===== config.mk =====
export PLATFORM = ihp-sg13g2
export DESIGN_NAME = mem_port_arbiter
export DESIGN_NICKNAME = d
export VERILOG_FILES = /design/src/rtl/mem_port_arbiter.sv
export SDC_FILE = /design/constraint.sdc
export NUM_CORES = 1
export LEC_CHECK = 0
export BUFFER_PORTS_ARGS = -buffer_cell sg13g2_buf_2
export CAP_MARGIN = 10
export CORE_ASPECT_RATIO = 1.5
export CORE_MARGIN = 25
export CORE_UTILIZATION = 52
export CTS_CLUSTER_SIZE = 4
export DETAILED_ROUTE_END_ITERATION = 10
export PLACE_DENSITY_LB_ADDON = 0.12
export REMOVE_ABC_BUFFERS = 1
export SLEW_MARGIN = 5
export SYNTH_ARGS = -nofsm -noshare
export SYNTH_HDL_FRONTEND = slang
export SYNTH_SLANG_ARGS = --single-unit

===== constraint.sdc =====
create_clock -name clk -period 1.5 [get_ports clk]
set_input_delay 0 -clock clk [delete_from_list [all_inputs] [get_ports clk]]
set_output_delay 0 -clock clk [all_outputs]
set_load 0.02 [all_outputs]

===== src/rtl/mem_port_arbiter.sv =====
// Arbitrates the instruction-fetch (I) and data (D) ports onto one single-port synchronous memory.
// One transaction is in flight at a time. The memory latency is fixed. Simultaneous requests alternate round-robin.
module mem_port_arbiter #(
  parameter int ADDR_W      = 32,
  parameter int DATA_W      = 32,
  parameter int MEM_LATENCY = 2
) (
  input  logic              clk,
  input  logic              rst,
  input  logic              i_req,
  input  logic [ADDR_W-1:0] i_addr,
  output logic [DATA_W-1:0] i_rdata,
  output logic              i_ready,
  input  logic              d_req,
  input  logic              d_we,
  input  logic [ADDR_W-1:0] d_addr,
  input  logic [DATA_W-1:0] d_wdata,
  output logic [DATA_W-1:0] d_rdata,
  output logic              d_ready,
  output logic              m_en,
  output logic              m_we,
  output logic [ADDR_W-1:0] m_addr,
  output logic [DATA_W-1:0] m_wdata,
  input  logic [DATA_W-1:0] m_rdata,
  output logic              busy
);

  typedef enum logic [1:0] {ST_IDLE, ST_ISSUE, ST_WAIT, ST_RESP} state_t;

  localparam logic [3:0] LAT = 4'(MEM_LATENCY);

  state_t            r_state;
  state_t            w_state_next;
  logic [3:0]        r_cnt;
  logic              r_gnt_d;
  logic              r_last_d;
  logic              r_we;
  logic [ADDR_W-1:0] r_addr;
  logic [DATA_W-1:0] r_wdata;
  logic [DATA_W-1:0] r_i_rdata;
  logic [DATA_W-1:0] r_d_rdata;
  logic              w_any_req;
  logic              w_pick_d;
  logic              w_grant;
  logic              w_last_wait;
  logic              w_m_en;
  logic              w_m_we;
  logic              w_i_ready;
  logic              w_d_ready;

  // On a tie, the port that did not win the last tie gets the grant.
  assign w_any_req   = i_req | d_req;
  assign w_pick_d    = d_req & (~i_req | ~r_last_d);
  assign w_grant     = (r_state == ST_IDLE) && w_any_req;
  assign w_last_wait = (r_state == ST_WAIT) && (r_cnt == 4'd1);

  always_ff @(posedge clk) begin
    if (rst) begin
      r_state <= ST_IDLE;
    end else begin
      r_state <= w_state_next;
    end
  end

  always_comb begin
    w_state_next = r_state;
    w_m_en       = 1'b0;
    w_m_we       = 1'b0;
    w_i_ready    = 1'b0;
    w_d_ready    = 1'b0;
    case (r_state)
      ST_IDLE: begin
        if (w_any_req) w_state_next = ST_ISSUE;
      end
      ST_ISSUE: begin
        w_m_en       = 1'b1;
        w_m_we       = r_we;
        w_state_next = ST_WAIT;
      end
      ST_WAIT: begin
        if (r_cnt == 4'd1) w_state_next = ST_RESP;
      end
      ST_RESP: begin
        w_i_ready    = ~r_gnt_d;
        w_d_ready    = r_gnt_d;
        w_state_next = ST_IDLE;
      end
      default: w_state_next = ST_IDLE;
    endcase
  end

  always_ff @(posedge clk) begin
    if (rst) begin
      r_cnt     <= 4'd0;
      r_gnt_d   <= 1'b0;
      r_last_d  <= 1'b1;
      r_we      <= 1'b0;
      r_addr    <= '0;
      r_wdata   <= '0;
      r_i_rdata <= '0;
      r_d_rdata <= '0;
    end else begin
      if (w_grant) begin
        r_gnt_d <= w_pick_d;
        if (i_req && d_req) r_last_d <= w_pick_d;
        r_we    <= w_pick_d & d_we;
        r_addr  <= w_pick_d ? d_addr : i_addr;
        if (w_pick_d) r_wdata <= d_wdata;
        r_cnt   <= LAT;
      end
      if (r_state == ST_WAIT) r_cnt <= r_cnt - 4'd1;
      // Writes spend the same time in WAIT but never touch the rdata registers.
      if (w_last_wait && !r_we) begin
        if (r_gnt_d) r_d_rdata <= m_rdata;
        else         r_i_rdata <= m_rdata;
      end
    end
  end

  assign m_en    = w_m_en;
  assign m_we    = w_m_we;
  assign m_addr  = r_addr;
  assign m_wdata = r_wdata;
  assign i_ready = w_i_ready;
  assign d_ready = w_d_ready;
  assign i_rdata = r_i_rdata;
  assign d_rdata = r_d_rdata;
  assign busy    = (r_state != ST_IDLE);

endmodule

==> Word level (Yosys, flattened, before mapping) <==
Index checks and enable logic that the tools add are counted.
{ "classes": {"reduce_logical": 13, "eq_ne": 6, "n_addsub": 1, "muxes": 10, "bitwise_logic": 7} }
{ "ops": {"columns": ["cell", "n"], "rows": [
  ["$mux 32", 1],
  ["$reduce_and 2->1", 5],
  ["$mux 4", 2],
  ["$pmux 2 s4", 1],
  ["$eq 2x2->1 const B", 2],
  ["$eq 4x1->1 const B", 1],
  ["$logic_and 1x1->1", 4],
  ["$mux 1", 4],
  ["$mux 2", 2],
  ["$reduce_bool 2->1", 2],
  ["$sub 4x1->4 const B", 1],
  ["$not 1->1", 3],
  ["$and 1x1->1", 2],
  ["$eq 2x1->1 const B", 1],
  ["$logic_not 2->1", 1],
  ["$ne 2x1->1 const B", 1],
  ["$ne 2x2->1 const B", 1],
  ["$or 1x1->1", 2],
  ["$logic_not 1->1", 1]
]} }
{ "totals": {"input_bits": 133, "output_inout_bits": 133, "ff_bits": 137} }

==> Depth between registers and ports, before layout <==
Gate-level depths: netlist of run 1.
{ "depth": {"depth_word": 4, "mapped_depth": 6} }

==> Worst setup path before layout of run 1 <==
No wires, ideal clock.
{ "synth_path": {"path_type": "reg-to-reg", "startpoint": "register r_state[1]", "endpoint": "register r_wdata[0] (netlist: m_wdata[0])", "arrival_ns": 0.971, "path_stages_with_launch": 7, "slack_ns": 0.407, "cell_sequence": "dfrbpq_1 -> buf_4 -> nor2_2 -> inv_4 -> nor3_2 -> buf_8 -> mux2_1"} }
{ "synth_via": {"elab_chain_cells": 3} }
{ "synth_rtl": {"columns": ["element", "line_no", "rtl"], "rows": [
  ["start: declaration", "32", "state_t r_state;"],
  ["start signal: assignment", "61", "r_state <= w_state_next;"],
  ["$logic_not 2->1", "54", "assign w_grant = (r_state == ST_IDLE) && w_any_req;"],
  ["$logic_and 1x1->1", "54", null],
  ["$reduce_and 2->1 (no line)", null, null],
  ["end signal: assignment", "108", "if (w_pick_d) r_wdata <= d_wdata;"],
  ["end: declaration", "39", "logic [DATA_W-1:0] r_wdata;"]
]} }
No other way between the ends.
A chain may end at the register's enable or synchronous reset.

==> Final worst setup path of run 1 <==
{ "layout_path": {"startpoint": "register r_last_d", "endpoint": "register r_addr[19] (netlist: m_addr[19])"} }
{ "layout_via": {"elab_chain_cells": 4} }
{ "layout_rtl": {"columns": ["element", "line_no", "rtl"], "rows": [
  ["start: declaration", "36", "logic r_last_d;"],
  ["start signal: assignment", "105", "if (i_req && d_req) r_last_d <= w_pick_d;"],
  ["$not 1->1", "53", "assign w_pick_d = d_req & (~i_req | ~r_last_d);"],
  ["$or 1x1->1", "53", null],
  ["$and 1x1->1", "53", null],
  ["$mux 32", "107", "r_addr <= w_pick_d ? d_addr : i_addr;"],
  ["end signal: assignment", "107", null],
  ["end: declaration", "38", "logic [ADDR_W-1:0] r_addr;"]
]} }
No other way between the ends.

==> flow_summary.json, run 1 <==
{
  "crit_slowest_cell": "sg13g2_dlygate4sd3_1",
  "critical_path.n_buffers_inverters": 3,
  "setup_violations": 0,
  "pin_count_of_the_biggest_net_entering_global_routing": 17,
  "tap_cells": 0,
  "timing_worst_slew_pin_value_ps": 397.5,
  "drt-wirelength-per-cell_um": 28.71,
  "end_kind": "flop",
  "timing.critical_path.from_type": "flop",
  "fanout_violations": 1,
  "detailedRoute.firstIterationViolations": 577,
  "clk_sinks": 137,
  "die_w_um": 177.5,
  "worst-endpoint-required_ps": 1740,
  "finish.cell_count_without_fillers": 1289,
  "finalHoldViolCount": 0,
  "drtAntennaViolNets": 0,
  "cts_tree": "built",
  "fin_crit_sh_pct": 96.38,
  "final_max_slew_viol_count": 0,
  "violations": "max-fanout violations",
  "h-tree-depth": 5,
  "crit_path_cell_chain": "nand2_2 -> buf_2 -> buf_1 -> a221oi_1 -> a221oi_1 -> dlygate4sd3_1",
  "power_leakage_uw": 0.4595,
  "nets": 1415,
  "final_util_pct": 83.10,
  "fin_area_um2": 19900,
  "postSynthRegisterBits": 137,
  "grt_pass1_wl_um": 54130,
  "global_route.usage.metal3_pct": 17.24,
  "place_ws_ps": 227.1,
  "seq_area_frac_synth_pct": 52.91,
  "worst_hold_slack_ps": 21.73,
  "detail_route.wirelength_um": 37000,
  "most_utilized_layer_in_the_global_route_result": "Metal2",
  "rrSetupSlack_ps": 50,
  "antenna_violations_before_repair": 0,
  "num_rows": 50,
  "via_per_inst": 5.400,
  "period_minus_slack_ps": 1446,
  "syn-cell-area_um2": 12680,
  "grt_setup_unrepaired": "no",
  "clock_buffer_count_from_cts": 49,
  "worst_clock_skew_ps": 9.512,
  "dp_hpwl_um": 25640,
  "total_number_of_vias": 6960,
  "yosysTopAreaCell": "sg13g2_dfrbpq_1",
  "groute.usage.overall_pct": 11.38,
  "max-cap-violations": 0,
  "max_slew_margin_pct": 84.15,
  "timing.critical_path.fanout_max": 8,
  "peakVddDrop_v": 0.05872,
  "clk_path_buf_depth": 3,
  "minimum_setup_slack_in_the_final_design_ps": 54.37,
  "min_path_type": "in -> reg",
  "metal4_usage_pct": 0.3843,
  "placedCellCount": 1104,
  "synthesis.instances": 675,
  "first_global_vias": 7185,
  "worstSetupPathType": "reg -> reg",
  "core_area_um2": 23950,
  "power.density_nw_per_um2": 558.4,
  "buffer_ports.inserted": 265,
  "postSynthAreaPerCell_um2": 18.79,
  "clock_tree.root_cell": "sg13g2_buf_8",
  "synth_to_final_area_change_pct": 56.90,
  "drt_first_pass_iters": 5,
  "worst_stage_delay_on_the_critical_path_ps": 410,
  "worstSkewPairLatency_ps": 360,
  "synth.top_cells.by_count": "sg13g2_nor2b_1, sg13g2_dfrbpq_1, sg13g2_mux2_1",
  "synth.distinct_cells": 29,
  "die_area_um2": 42830,
  "yosys_warnings": 1,
  "die_height_um": 241.3,
  "placement.cell_area_um2": 16260,
  "outcome": "finished with violations",
  "clk_transition_reported_paths_ps": 30,
  "routabilityCongestion": 0.6174,
  "timing.critical_path.mode_cell": "sg13g2_a221oi_1",
  "drive_gt1_share_pct": 26.61,
  "yosysMostFrequentCell": "sg13g2_nor2b_1",
  "grt.overflow.total": 0,
  "synth_area_leaders": "sg13g2_dfrbpq_1, sg13g2_mux2_1, sg13g2_nor2b_1",
  "ys_dominant_reg_cell": "sg13g2_dfrbpq_1",
  "fmaxAchievable_ghz": 0.6917,
  "insertedDiodeCount": 0,
  "metal2_usage_pct": 29.20,
  "floorplan.initialDensity_pct": 52.96,
  "synth_top_area_share_pct": 52.91,
  "io_pins": 266,
  "arrival_ps": 1680,
  "drc": 0,
  "path_delay_family": "buffers and inverters"
}
[final timing paths]
check                   from    endpoint  cells after the start
setup / recovery    r_last_d  m_addr[19]                      6
hold / removal    d_addr[16]  m_addr[16]                      4
setup reg to reg    r_last_d  m_addr[19]                      6
hold reg to reg   m_addr[12]  m_addr[12]                      2
[per-layer routing]
| layer | share of wire, % | routed length (um) | vias up |
|---|---|---|---|
| Metal5 | 0.022 | 8 | - |
| Metal4 | 3.8 | 1399 | 2 |
| Metal3 | 44 | 16160 | 214 |
| Metal2 | 53 | 19440 | 3219 |
| Metal1 | - | - | 3525 |
[power by group]
group,switching (uW),total [uW],internal [uW]
clock,1330,4510,3170
combinational,657,1340,684
sequential,75.2,5270,5190
total,2070,11100,9050
[worst min-delay path: stages]
cell and delay [ps]:
sg13g2_buf_2 60, sg13g2_and2_1 80, sg13g2_a221oi_1 120, sg13g2_a221oi_1 80
[stage by stage]
stage | setup TNS (ps) | power, uW
2_1_floorplan | -34010 | 5815
3_3_place_gp | 0 | 6290
3_5_place_dp | 0 | 6303
4_1_cts | 0 | 11050
5_1_grt | 0 | 11450
6_report | 0 | 11110
[cell type report]
| type | instances | area [um2] |
|---|---|---|
| clock buffers | 49 | 1504 |
| clock inverters | 9 | 48.99 |
| fillers | 780 | 4048 |
| inverters | 36 | 201.4 |
| multi-input cells | 435 | 5211 |
| flip-flops and latches | 137 | 6711 |
| tie cells | 137 | 994.3 |
| repair buffers | 486 | 5231 |
[kinds of logic (layout without fill, tap and decap cells)]
kind of cell	Yosys count	after routing	synth area share [%]
buffers and inverters	102	580	6.008
DFF	137	137	52.91
other	1	137	0.05722
muxes	98	98	14.02
and+or+nand+nor	227	227	16.35
AOI/OAI and AO/OA	110	110	10.66
[cell usage in the layout, fill, tap and decap left out, drive strengths merged]
cell type	instances
and2	34
inv	45
tiehi	137
a22oi	1
nor2b	164
nand2	3
dfrbpq	137
nor2	7
a221oi	64
and3	2
a21o	1
and4	1
dlygate4sd3	124
nor3	3
o21ai	36
nand3	2
a21oi	8
or2	3
mux2	98
nor4	1
buf	411
nand4	2
nand2b	5
[registers in the layout, summed over array words and instances (netlist names)]
register  cells
r_gnt_d       1
i_rdata      32
r_cnt         4
r_last_d      1
r_we          1
m_wdata      32
d_rdata      32
m_addr       32
r_state       2
[repair_timing]
item / CTS / global route
hold buffers: 124 / 0
endpoints found under the setup margin: 0 / 17
setup buffers: 0 / 3
hold endpoints to repair: 131 / 0
gates resized for setup: 0 / 16
No activity file was read; power rests on OpenSTA's default activity.
==> inputs of run 2 (changes only) <==
CORE_UTILIZATION = 47   (was 52)
clock period = 1.3 ns   (was 1.5 ns; I/O delays follow)
==> run 2 against run 1 <==
  * The flow still finishes with violations (max-fanout violations)
  * Power rose by 15%
  * Clock skew rose by 2.9 ps
  * Non-clock buffer count rose by 7
  * Final cell count rose by 0.54%
  * Sequential power rose by 15%
  * Clock-buffer cell count did not move
  * Worst hold slack got worse by 6.9 ps
  * Utilization fell by 7.1 points
==> flow_summary.json, run 2 (synthesis results as in run 1) <==
{
  "worst_stage_delay_on_the_critical_path_ps": 400,
  "clock_tree.root_cell": "sg13g2_buf_8",
  "drt-wirelength-per-cell_um": 27.44,
  "groute.usage.overall_pct": 10.17,
  "crit_path_cell_chain": "nor2_2 -> inv_4 -> buf_1 -> o21ai_1 -> a21oi_1 -> dlygate4sd3_1",
  "detailedRoute.firstIterationViolations": 468,
  "timing.critical_path.fanout_max": 8,
  "drc": 0,
  "drtAntennaViolNets": 0,
  "die_area_um2": 46250,
  "grt.overflow.total": 0,
  "max_slew_margin_pct": 90.87,
  "buffer_ports.inserted": 265,
  "tap_cells": 0,
  "worst-endpoint-required_ps": 1540,
  "via_per_inst": 5.195,
  "pin_count_of_the_biggest_net_entering_global_routing": 17,
  "end_kind": "flop",
  "io_pins": 266,
  "drive_gt1_share_pct": 26.31,
  "clk_path_buf_depth": 3,
  "clock_buffer_count_from_cts": 49,
  "cellInternalPower_uw": 10390,
  "fmaxAchievable_ghz": 0.7901,
  "min_path_type": "in -> reg",
  "final.fill_count": 1059,
  "reg2reg_from": "r_state[0]",
  "final_max_slew_viol_count": 0,
  "die_height_um": 251.2,
  "insertedDiodeCount": 0,
  "setup-tns-final_ps": 0,
  "placedCellCount": 1114,
  "timing.critical_path.from_type": "flop",
  "max-cap-violations": 0,
  "combPwrFrac_pct": 11.5,
  "fin_area_um2": 19920,
  "cts.repair_timing.setup_buffer_count": 0,
  "worst_setup_path_startpoint": "r_state[0]",
  "antenna_violations_before_repair": 0,
  "net-switching-power_uw": 2369,
  "clk_sinks": 137,
  "ff_latch_area_um2": 6715,
  "metal4_usage_pct": 0.3710,
  "layout_commonest_cell": "sg13g2_buf_2",
  "rrSetupSlack_ps": 30,
  "final_cell_mix": "sg13g2_buf_2, sg13g2_nor2b_1, sg13g2_tiehi, sg13g2_dfrbpq_1, sg13g2_dlygate4sd3_1",
  "power.density_nw_per_um2": 640.4,
  "clk_transition_reported_paths_ps": 20,
  "die_w_um": 184.1,
  "num_rows": 52,
  "outcome": "finished with violations",
  "total_number_of_vias": 6733,
  "fanout_violations": 1,
  "detail_route.wirelength_um": 35560,
  "most_utilized_layer_in_the_global_route_result": "Metal2",
  "min-delay-start": "d_addr[26]",
  "nets": 1422,
  "worstSkewPairLatency_ps": 370,
  "pwr-share-clk_pct": 41.0,
  "period_minus_slack_ps": 1266,
  "first_global_vias": 7156,
  "grt_setup_unrepaired": "yes",
  "finalHoldViolCount": 0,
  "cts_tree": "built",
  "seq_power_share_pct": 47.6,
  "core_area_um2": 26230,
  "routabilityCongestion": 0.6176,
  "timing_worst_slew_pin_value_ps": 228.9,
  "violations": "max-fanout violations",
  "p_sw_share_pct": 18.57,
  "worst_clock_skew_ps": 12.44,
  "area_of_combinational_cells_with_multiple_inputs_um2": 5213,
  "finish.cell_count_without_fillers": 1296,
  "placement.cell_area_um2": 16330,
  "drt_first_pass_iters": 5,
  "dp_hpwl_um": 25950,
  "fin_crit_sh_pct": 97.36,
  "synth_to_final_area_change_pct": 57.07,
  "setup_violations": 0,
  "final_util_pct": 75.96,
  "arrival_ps": 1510,
  "peakVddDrop_v": 0.01024,
  "h-tree-depth": 5,
  "metal2_usage_pct": 25.06,
  "worstSetupPathType": "reg -> reg",
  "grt_pass1_wl_um": 51900,
  "floorplan.initialDensity_pct": 48.36,
  "crit_slowest_cell": "sg13g2_dlygate4sd3_1",
  "global_route.usage.metal3_pct": 16.24,
  "power_leakage_uw": 0.5790
}
[run 2: cell types whose count changed in the layout (fill, tap and decap cells not counted), sizes merged]
cell | previous run | this run
buf | 411 | 418
[run 2: per-layer routing]
| metal | share of wire [%] | wire, um | vias to the layer above |
|---|---|---|---|
| Metal4 | 3.2 | 1145 | 2 |
| Metal2 | 51 | 18180 | 3039 |
| Metal3 | 46 | 16200 | 154 |
| Metal1 | - | - | 3538 |
| Metal5 | 0.090 | 32 | - |
[run 2: timing repair]
item | in CTS | in global routing
gates resized for setup | 1 | 6
pin swaps | 0 | 2
hold buffers | 124 | 0
cloned | 0 | 0
endpoints found under the hold margin | 131 | 0
setup endpoints to repair | 8 | 5
[run 2: through the flow]
step / total power, uW / worst slack [ps] / hold WS [ps]
after floorplan: 6710 / -899.0 / 52.72
after global placement: 7265 / 123.4 / 184.1
after detailed placement: 7284 / -3.341 / 185.3
after CTS: 12770 / 23.94 / 2.320
after global routing: 13160 / -20.57 / 14.25
final: 12760 / 34.29 / 14.83
[run 2: layout make-up]
cell class,instances,area share [%]
clock inverter,9,0.2459
sequential,137,33.70
timing repair buffer,493,26.34
multi-input combinational,435,26.16
inverter,36,1.011
tie,137,4.990
clock buffer,49,7.549
[run 2: power groups by stage]
| stage | combinational (uW) | sequential (uW) | clock (uW) |
|---|---|---|---|
| after floorplan | 506 | 6200 | 0 |
| after global placement | 1170 | 6100 | 0 |
| after detailed placement | 1180 | 6100 | 0 |
| after CTS | 1430 | 6060 | 5280 |
| after global routing | 1580 | 6080 | 5500 |
| final | 1460 | 6070 | 5230 |
[run 2: path summary, 6_finish.rpt]
check                    end  cells past startpoint
setup / recovery     r_gnt_d                      6
hold reg to reg   m_addr[28]                      2
hold / removal    m_addr[26]                      4
setup reg to reg     r_gnt_d                      6
[run 2: critical path, delay by kind of cell (launching register included)]
kind | cells | cell delay, ps
AND/OR/NAND/NOR | 1 | 120
buffers and inverters | 3 | 600
flip-flops | 1 | 210
AO/OA/AOI/OAI | 2 | 220
==> inputs of run 3 (changes only) <==
CORE_MARGIN = default   (was 25)
CTS_BUF_LIST = sg13g2_buf_2   (was default)
==> run 3 against run 2 <==
  * The flow still finishes with violations (max-fanout violations)
  * Sequential share of layout area increased by 1.3 points
  * Combinational power is essentially flat
  * Sequential power down 0.8%
  * Clock power decreased by 65%
  * Wire length down 4.9%
  * Global-route usage is 1.1 points higher
  * Via count rose by 0.58%
  * Final area shrank 3.7%
  * Worst hold slack better by 130 ps
  * Utilization shrank 2.8 points
  * Largest power group unchanged
  * Highest routed layer unchanged
==> flow_summary.json, run 3 (synthesis results as in run 1) <==
{
  "design_power_total_uw": 9345,
  "first_global_vias": 7136,
  "fmaxAchievable_ghz": 0.8320,
  "cts.repair_timing.setup_buffer_count": 0,
  "period_minus_slack_ps": 1202,
  "finalHoldViolCount": 0,
  "timing.critical_path.from_type": "flop",
  "die_w_um": 169.1,
  "rr_worst_depth": 6,
  "drive_gt1_share_pct": 26.47,
  "dp_hpwl_um": 23780,
  "peakVddDrop_v": 0.01666,
  "grt.overflow.total": 0,
  "reg2reg_from": "r_state[0]",
  "insertedDiodeCount": 0,
  "rrSetupSlack_ps": 100,
  "final_cell_mix": "sg13g2_buf_2, sg13g2_nor2b_1, sg13g2_tiehi, sg13g2_dfrbpq_1, sg13g2_dlygate4sd3_1",
  "grt_pass1_wl_um": 50640,
  "arrival_ps": 1500,
  "clk_path_buf_depth": 3,
  "die_area_um2": 39950,
  "core_area_um2": 26230,
  "die_height_um": 236.2,
  "path_delay_family": "buffers and inverters",
  "h-tree-depth": 5,
  "clk_transition_reported_paths_ps": 70,
  "clk_sinks": 137,
  "pin_count_of_the_biggest_net_entering_global_routing": 17,
  "detail_route.wirelength_um": 33810,
  "cts_tree": "built",
  "detailedRoute.firstIterationViolations": 423,
  "drt_first_pass_iters": 4,
  "end_kind": "flop",
  "drt-wirelength-per-cell_um": 25.79,
  "nets": 1437,
  "worstSetupPathType": "reg -> reg",
  "synth_to_final_area_change_pct": 51.34,
  "antenna_violations_before_repair": 0,
  "buffer_ports.inserted": 265,
  "max-cap-violations": 0,
  "worst_clock_skew_ps": 28.65,
  "drc": 0,
  "layout_commonest_cell": "sg13g2_buf_2",
  "grt_setup_unrepaired": "no",
  "clock_tree.root_cell": "sg13g2_buf_2",
  "max_slew_margin_pct": 90.72,
  "routabilityCongestion": 0.5714,
  "floorplan.initialDensity_pct": 48.36,
  "setup_violations": 0,
  "hold-path-endpoint": "m_addr[11]",
  "clock_buffer_count_from_cts": 49,
  "r2r_end": "r_we",
  "worst-endpoint-required_ps": 1600,
  "setup-tns-final_ps": 0,
  "min-delay-start": "i_addr[11]",
  "via_per_inst": 5.166,
  "fin_crit_sh_pct": 92.45,
  "crit_slowest_cell": "sg13g2_dlygate4sd3_1",
  "num_rows": 52,
  "tap_cells": 0,
  "groute.usage.overall_pct": 11.28,
  "crit_path_cell_chain": "nor2_2 -> inv_4 -> buf_1 -> o21ai_1 -> a21oi_1 -> dlygate4sd3_1",
  "power.density_nw_per_um2": 486.8,
  "fanout_violations": 1,
  "violations": "max-fanout violations",
  "drtAntennaViolNets": 0,
  "min_path_type": "in -> reg",
  "worst_stage_delay_on_the_critical_path_ps": 390,
  "timing.critical_path.fanout_max": 8,
  "final_max_slew_viol_count": 0,
  "outcome": "finished with violations",
  "total_number_of_vias": 6772,
  "worstSkewPairLatency_ps": 420,
  "holdPathStages": 4,
  "timing_worst_slew_pin_value_ps": 232.7,
  "critical_path.n_buffers_inverters": 3,
  "power_leakage_uw": 0.5897,
  "io_pins": 266
}
## run 3: how the worst max path moves through the flow
stage               depth (start not counted)  slack (ps)           to        from
finish                                      6         100         r_we  r_state[0]
detailed placement                          5         140  i_rdata[16]    r_cnt[0]
CTS                                         5          80         r_we  r_state[0]
global route                                5           3  d_rdata[28]    r_cnt[0]
global placement                            5         160  i_rdata[16]    r_cnt[0]
floorplan                                   3        -900   d_rdata[0]  r_state[1]
## run 3: tightest hold or removal path, cell delays in order
cell and delay [ps]:
sg13g2_dlygate4sd3_1 360, sg13g2_buf_2 70, sg13g2_o21ai_1 40, sg13g2_a221oi_1 60
## run 3: layer usage
layer / vias up / routed length [um] / global-route usage [%]
Metal1: 3550 / - / -
Metal2: 3043 / 16870 / 27.37
Metal3: 174 / 15660 / 18.12
Metal4: 5 / 1261 / 0.6733
Metal5: - / 25 / 0
## run 3: layout make-up
cell class                 instances  area, um2
clock buffer                      49      444.5
clock inverter                     9      48.99
fill                            1162       7033
inverter                          36      201.4
multi-input combinational        435       5207
sequential                       137       6713
tie                              137      994.3
timing repair buffer             508       5587
## run 3: power breakdown
group          switching (uW)  internal, uW
clock network            1080           761
registers                78.2          5940
logic                     730           760
## run 3: per-stage QoR
stage          hold WS [ps]  util, %  std cells  setup WS, ps  cell area (um2)
6_report              142.2    73.19       1311         98.09            19200
5_1_grt               96.23    73.19       1311         2.925            19200
2_1_floorplan         52.72        -        745        -899.0            13110
3_3_place_gp          182.8    62.87       1118         161.0            16490
4_1_cts               123.1    73.16       1311         75.05            19190
3_5_place_dp          183.2    62.87       1118         138.3            16490
## run 3: timing repair
action,4_1_cts,5_1_grt
hold buffers,135,0
gates resized for setup,0,3
endpoints found under the hold margin,132,0
setup endpoints to repair,0,1
